--- src/rtl/regfile_pkg.sv ---
// Shared constants and types for the register-bank write-back path.
package regfile_pkg;

  localparam int unsigned DATA_W   = 16;
  localparam int unsigned NUM_REGS = 8;
  localparam int unsigned ADDR_W   = $clog2(NUM_REGS);

  // Write-back source encoding, also used as the round-robin pointer value.
  typedef enum logic {
    SRC_ALU = 1'b0,
    SRC_MEM = 1'b1
  } wb_src_e;

  // One write request: destination register and payload.
  typedef struct packed {
    logic [ADDR_W-1:0] addr;
    logic [DATA_W-1:0] data;
  } wb_req_t;

endpackage

--- src/rtl/regfile_wb_arbiter_onehot_decoder.sv ---
// Register-index to one-hot write strobe decoder with enable.
module onehot_decoder
  import regfile_pkg::*;
(
  input  logic                en,
  input  logic [ADDR_W-1:0]   addr,
  output logic [NUM_REGS-1:0] onehot_c
);

  // All-zero when disabled, otherwise exactly one bit set.
  always_comb begin
    onehot_c = '0;
    if (en) begin
      onehot_c[addr] = 1'b1;
    end
  end

endmodule

--- src/rtl/regfile_wb_arbiter.sv ---
// Round-robin arbiter sharing the register bank's single write port between
// the ALU result path and the memory-load path, with one registered stage.
module regfile_wb_arbiter
  import regfile_pkg::*;
(
  input  logic                clk,
  input  logic                rst,
  input  logic                stall,
  input  logic                alu_valid,
  input  logic [ADDR_W-1:0]   alu_addr,
  input  logic [DATA_W-1:0]   alu_data,
  output logic                alu_ready,
  input  logic                mem_valid,
  input  logic [ADDR_W-1:0]   mem_addr,
  input  logic [DATA_W-1:0]   mem_data,
  output logic                mem_ready,
  output logic [NUM_REGS-1:0] reg_en,
  output logic [DATA_W-1:0]   wb_data,
  output logic                wb_src,
  output logic                conflict
);

  wb_req_t             alu_req;
  wb_req_t             mem_req;
  wb_req_t             win_req;
  wb_src_e             win_src;
  wb_src_e             last_grant;
  logic                grant;
  logic                conflict_c;
  logic [NUM_REGS-1:0] dec_onehot;

  assign alu_req = {alu_addr, alu_data};
  assign mem_req = {mem_addr, mem_data};

  // Grant decision: single requester wins outright, contention goes to the
  // source not granted last; nothing is accepted during stall or reset.
  always_comb begin
    alu_ready = 1'b0;
    mem_ready = 1'b0;
    win_src   = SRC_ALU;
    win_req   = alu_req;
    if (!rst && !stall) begin
      if (alu_valid && mem_valid) begin
        if (last_grant == SRC_MEM) begin
          alu_ready = 1'b1;
        end else begin
          mem_ready = 1'b1;
        end
      end else begin
        alu_ready = alu_valid;
        mem_ready = mem_valid;
      end
    end
    if (mem_ready) begin
      win_src = SRC_MEM;
      win_req = mem_req;
    end
  end

  assign grant      = alu_ready | mem_ready;
  assign conflict_c = !rst && !stall && alu_valid && mem_valid && (alu_addr == mem_addr);

  onehot_decoder u_dec (
    .en       (grant),
    .addr     (win_req.addr),
    .onehot_c (dec_onehot)
  );

  // Write-stage register and priority pointer; reset kills any pending pulse.
  always_ff @(posedge clk or posedge rst) begin
    if (rst) begin
      reg_en     <= '0;
      wb_data    <= '0;
      wb_src     <= 1'b0;
      conflict   <= 1'b0;
      last_grant <= SRC_MEM;
    end else begin
      reg_en   <= dec_onehot;
      conflict <= conflict_c;
      if (grant) begin
        wb_data    <= win_req.data;
        wb_src     <= 1'(win_src);
        last_grant <= win_src;
      end
    end
  end

endmodule

--- config.mk ---
export PLATFORM = ihp-sg13g2
export DESIGN_NAME = regfile_wb_arbiter
export DESIGN_NICKNAME = d
export VERILOG_FILES = /design/src/rtl/regfile_pkg.sv /design/src/rtl/regfile_wb_arbiter_onehot_decoder.sv /design/src/rtl/regfile_wb_arbiter.sv
export SDC_FILE = /design/constraint.sdc
export NUM_CORES = 1
export LEC_CHECK = 0
export ABC_AREA = 1
export BUFFER_PORTS_ARGS = -buffer_cell sg13g2_buf_1
export CAP_MARGIN = 5
export CORE_ASPECT_RATIO = 1.2
export CORE_MARGIN = 22
export CORE_UTILIZATION = 47
export DETAILED_ROUTE_END_ITERATION = 10
export GPL_TIMING_DRIVEN = 0
export PLACE_DENSITY = 0.91
export SETUP_SLACK_MARGIN = 0.15
export SLEW_MARGIN = 20
export SYNTH_ARGS = -nofsm -noshare
export SYNTH_HDL_FRONTEND = slang
export SYNTH_HIERARCHICAL = 1
export SYNTH_SLANG_ARGS = --single-unit
--- constraint.sdc ---
create_clock -name clk -period 1.3 [get_ports clk]
set_clock_uncertainty 0.15 [all_clocks]
set_input_delay 0.195 -clock clk [delete_from_list [all_inputs] [get_ports clk]]
set_output_delay 0.195 -clock clk [all_outputs]
set_load 0.02 [all_outputs]
== Yosys cells after proc, flatten, opt, wreduce, memory -nomap -nowiden ==
Index checks and enable logic that the tools add are counted.
Storage, ports and cells
  flip-flop bits (word level): 27
  bits in latches: 0
  memory bits (writable): 0
  bits in read-only memories: 0
  input bits: 43
  output and inout port bits: 28
  word-level logic and storage cells: 28
  memories kept: 0
Cells by class
  $add $sub $neg: 0
  multiply operators: 0
  divide/modulo/power cells: 0
  order comparisons: 2
  eq/ne operators: 1
  shifts and indexed selects: 0
  multiplexer cells: 11
  bitwise gates (word level): 1
  reduce and logical (&&, ||, !) cells: 8
Operators with widths (number)
  $mux 19: 1
  $mux 1: 8
  $mux 8: 1
  $logic_and 1x1->1: 6
  $lt 3x4->1 const B: 1
  $demux 1 s3: 1
  $eq 3x3->1: 1
  $ge 3x1->1 const B: 1
  $logic_not 1->1: 2
  $or 1x1->1: 1

== Longest topological paths before layout ==
  depth after elaboration: 9
  mapped depth: 7
  mapped depth without buffers: 7

== Modules after synthesis ==
Netlist, hierarchy kept.
By module, submodules not included
  regfile_wb_arbiter: times used 1, cells an instance 121, area each 2215.4 µm², sequential area each 1322.7 µm²
  onehot_decoder: times used 1, cells an instance 17, area each 145.2 µm², sequential area each 0.0 µm²

== Least setup slack after synthesis ==
OpenSTA, ideal clock, no wires.
  kind: input to register
  start: input port rst
  end: register reg_en[0]
  setup time: 120 ps
  arrival: 776 ps
  required time: 1030 ps
  path slack: 254 ps
  stages on the path: 6
  path buffers: 0
  path through: nor3_2 -> nand2_2 -> mux2_2 -> inv_4 -> nand2_2 -> nor2_1
RTL lines
  from (decl): RTL line regfile_wb_arbiter.sv:7  | input logic rst,
  to (signal assigned): RTL line regfile_wb_arbiter.sv:78  | reg_en <= dec_onehot;
  to (decl): RTL line regfile_wb_arbiter.sv:17  | output logic [NUM_REGS-1:0] reg_en,

== Final worst setup path ==
  start: input port mem_valid
  end: output port mem_ready
On the way
  longest elaborated chain between the ends: 3
RTL lines
  from (decl): RTL line regfile_wb_arbiter.sv:13  | input logic mem_valid,
  $logic_and 1x1->1: RTL line regfile_wb_arbiter.sv:43  | if (alu_valid && mem_valid) begin
  $mux 1 *: RTL line regfile_wb_arbiter.sv:43
  $mux 1 *: RTL line regfile_wb_arbiter.sv:42  | if (!rst && !stall) begin
  to (decl): RTL line regfile_wb_arbiter.sv:16  | output logic mem_ready,
Mark *: on every way between the ends. The rest lies on a longest branch, timed or not.

==> results.rst <==
.. list-table::
   :header-rows: 1

   * - Metric
     - Value
   * - Root cell of the clock tree
     - sg13g2_buf_4
   * - Area share of the leading cell type in the synthesized netlist
     - 56.0%
   * - Library cell with the largest summed area after synthesis
     - sg13g2_dfrbpq_1
   * - Crit Path Max Fanout
     - 4
   * - Max-fanout violation count
     - 0
   * - Startpoint types
     - input port
   * - Routed vias
     - 1230
   * - Post-detailed-route count of antenna-violating nets
     - 0
   * - Count of mapped cells out of synthesis
     - 138
   * - Global-route wire length before repair
     - 8590 um
   * - Starting density of the core
     - 48.5%
   * - Count of inserted tapcells
     - 0
   * - Overall die height
     - 122 um
   * - Fraction of final layout cells with drive strength greater than 1
     - 20.6%
   * - Post-synthesis area per instance
     - 17.1 sq um
   * - Net Count, Synth
     - 181
   * - Busiest grt layer
     - Metal2
   * - Last weighted congestion value of the routability-driven placer
     - 0.561
   * - Worst-case headroom to the max-slew limit
     - 90.3%
   * - Avg Vias per Cell
     - 5.17
   * - Number of rows in the core area
     - 20
   * - Number of distinct library cells after synthesis
     - 18
   * - Proportion of synthesized chip area in sequential cells
     - 56.0%
   * - Count of clock tree sinks
     - 27
   * - Max Fclk
     - 868 MHz
   * - Final period utilization
     - 88.6%
   * - Unrepaired setup endpoints after global routing
     - true
   * - Clock tree from TritonCTS
     - built
   * - Final total power
     - 1.91 mW
   * - Global Route Metal3 Usage
     - 7.45%
   * - Total power density per cell area
     - 573 nW/um^2
   * - Required time worst endpoint
     - 0.95 ns
   * - Worst VDD drop
     - 2.61 mV
   * - Metal4 WL
     - 95 um
   * - Dominant cells by area after synthesis
     - sg13g2_dfrbpq_1 56%, sg13g2_nand2_1 14%, sg13g2_nand3_1 6.5%, sg13g2_nand2_2 6.5%, sg13g2_mux2_2 2.5%
   * - Fillers
     - 256
   * - Total of warnings raised by yosys
     - 4
   * - Class of the tightest hold or removal check
     - in -> reg
   * - Fraction of power consumed by the clock network
     - 15.7%
   * - Main combinational cell family by area after synthesis
     - simple AND/OR/NAND/NOR gates
   * - Internal power
     - 1.53 mW
   * - R2r startpoint
     - last_grant$_DFFE_PP1P_
   * - Detailed-routed wire length on Metal3
     - 2070 um
   * - Final worst path period need
     - 1.15 ns
   * - Count of final setup violators
     - 0
   * - P_leak
     - 115 nW
   * - Worst r2r dst
     - reg_en[2]$_DFF_PP0_
   * - Post-Place Worst Slack
     - -0.238 ns
   * - Routed WL
     - 5920 um
   * - R2R Setup Slk
     - 0.19 ns
   * - Proportion of synthesized area in mux cells
     - 2.54%
   * - H-tree depth reported by CTS
     - 2
   * - DRC errors left
     - 0
   * - CTS clk-pin slew, worst paths
     - 0.05 ns
   * - Antenna violations before repair
     - 0
   * - Total number of nets in the final design
     - 282
   * - Hold Path Depth
     - 3
   * - Detailed router's first-iteration violation count
     - 82
   * - Result of the run
     - finished clean
   * - Wire length per cell after detailed routing
     - 24.9 um
   * - Post-Synthesis Cell Area
     - 2360 sq um
   * - Flop pwr share
     - 66.8%
   * - Comb pwr share
     - 17.5%
   * - Area of the placeable core
     - 4860 sq um
   * - Count of TritonRoute iterations in the first routing pass
     - 4
   * - Ant. Diodes
     - 0
   * - Hold Path Sink
     - wb_data[9]$_DFFE_PP0P_
   * - Share of the synthesized area in compound gates (AO/OA/AOI/OAI)
     - 0.922%
   * - Maximum number of buffers from clock root to sink
     - 2
   * - Clock latency of the later-clocked register in the worst-skew pair
     - 0.19 ns
   * - Critical Path Sink Type
     - primary output
   * - Die W
     - 109 um
   * - Pin count of the biggest net entering global routing
     - 9
   * - Metal4 global-route usage
     - 0%
   * - Worst EP arrival
     - 0.81 ns
   * - Reported net switching power
     - 0.376 mW
   * - Aggregate global routing overflow
     - 0
   * - Number of max-cap violations
     - 0
   * - Number of global-route vias before repair
     - 1210
   * - Switching share of total power
     - 19.7%
   * - Startpoint-to-endpoint class of the critical path
     - in -> out
   * - Die Outline Area
     - 13200 sq um
   * - Startpoint of the most critical setup path
     - mem_valid
   * - Metal2 usage
     - 18.9%
   * - Top Ports
     - 71
   * - Hold Path Origin
     - mem_data[9]
   * - Transition time at the pin with the least slew margin
     - 0.243 ns
   * - CTS buffer count
     - 5
   * - XOR/XNOR share of the synthesized area
     - 1.84%
   * - Detailed Place HPWL
     - 4760 um
   * - Basic-gate share of the synthesized area counting and, or, nand and nor cells
     - 31.6%
   * - Number of buffers added on ports
     - 70
   * - Reg2Reg Depth
     - 8
   * - Number of register bits inferred by synthesis
     - 27
   * - Syn-to-layout area delta
     - 41.0%
   * - Count of final hold-check violations
     - 0
   * - Worst setup slack after layout
     - 0.148 ns
   * - Number of slew-limit violations in the final report
     - 0
   * - Detailed-routing wirelength on Metal2
     - 3750 um
   * - Global-route usage over all layers
     - 6.11%
## metrics by stage
stage	hold WS (ns)	area (sq um)	std cells	util (%)	setup TNS (ns)
6_report	0.0333	3330	238	68.4	0
5_1_grt	0.0264	3330	238	68.4	0
4_1_cts	0.0315	3120	227	64.3	0
3_5_place_dp	0.137	2930	216	60.2	-1.09
3_3_place_gp	0.132	2870	208	59.0	0
2_1_floorplan	0.135	2360	138	-	0
## flip-flops by register name (all words and copies together) (netlist names)
register,cells
last_grant,1
wb_data,16
conflict,1
wb_src,1
reg_en,8
## cells by family (layout without fill, tap and decap cells)
family          Yosys count  in the layout
simple gates             88             88
flops                    27             27
buf+inv                  15            115
xor+xnor                  3              3
mux                       3              3
compound gates            2              2
## power by group through the flow
stage / Combinational [mW] / Clock, mW / Sequential [mW]
2_1_floorplan: 0.115 / 0 / 1.34
3_3_place_gp: 0.281 / 0 / 1.28
3_5_place_dp: 0.294 / 0 / 1.29
4_1_cts: 0.310 / 0.306 / 1.27
5_1_grt: 0.362 / 0.333 / 1.28
6_report: 0.333 / 0.300 / 1.27
## synthesized netlist by cell type
cell type and count:
sg13g2_nand2_2 14, sg13g2_buf_8 1, sg13g2_nor2_2 1, sg13g2_nand2_1 45, sg13g2_a21o_1 1, sg13g2_buf_16 1
sg13g2_dfrbpq_1 27, sg13g2_nor4_1 1, sg13g2_inv_1 6, sg13g2_xor2_1 3, sg13g2_nor2_1 8, sg13g2_nor3_2 2
sg13g2_nand3_1 17, sg13g2_mux2_2 3, sg13g2_inv_4 2, sg13g2_o21ai_1 1, sg13g2_inv_2 4, sg13g2_buf_4 1
## how the worst max path moves through the flow
stage / end / slack [ns]
after global placement: wb_data[4]$_DFFE_PP0P_ / 0.01
after floorplan: reg_en[0]$_DFF_PP0_ / 0.25
after CTS: mem_ready / 0.12
after detailed placement: mem_ready / -0.24
final: mem_ready / 0.15
after global routing: mem_ready / 0.10
## worst max-delay path, cell delays in order
cell and delay (ns):
sg13g2_buf_2 0.08, sg13g2_inv_2 0.03, sg13g2_nor3_2 0.14, sg13g2_nand2_2 0.11
sg13g2_inv_4 0.05, sg13g2_buf_16 0.07, sg13g2_buf_16 0.06, sg13g2_buf_16 0.06
## routing by layer
layer	vias to the layer above	share of wire, %
Metal3	26	35
Metal5	-	0
Metal4	0	1.6
Metal2	550	63
Metal1	654	-
## cells in the final DEF, fill, tap and decap left out
cell             synthesis  routed
sg13g2_buf_1             0      85
sg13g2_nand2_1          45      42
sg13g2_dfrbpq_1         27      26
sg13g2_nand2_2          14      17
sg13g2_nand3_1          17      17
sg13g2_buf_4             1       8
sg13g2_nor2_1            8       8
sg13g2_inv_2             4       5
sg13g2_inv_1             6       5
sg13g2_buf_16            1       5
sg13g2_inv_4             2       3
sg13g2_mux2_2            3       3
sg13g2_xor2_1            3       3
sg13g2_nor3_2            2       2
sg13g2_buf_8             1       2
sg13g2_buf_2             0       2
sg13g2_nor2_2            1       1
sg13g2_nor4_1            1       1
sg13g2_o21ai_1           1       1
sg13g2_a21o_1            1       1
sg13g2_dfrbpq_2          0       1
## layout make-up
cell class	instances	area (sq um)	share of cell area, %
timing repair buffer	94	869	26.1
sequential	27	1320	39.8
clock buffer	5	72.6	2.18
multi-input combinational	96	882	26.5
inverter	12	90.7	2.73
clock inverter	1	5.44	0.164
buffer	3	83.5	2.51
## what timing repair did
| item | 4_1_cts | 5_1_grt |
|---|---|---|
| pin swaps | 2 | 5 |
| gates resized for setup | 17 | 12 |
| endpoints found under the hold margin | 0 | 0 |
| setup buffers | 5 | 11 |
| hold buffers | 0 | 0 |
| setup endpoints to repair | 9 | 18 |
No activity file was read; power rests on OpenSTA's default activity.
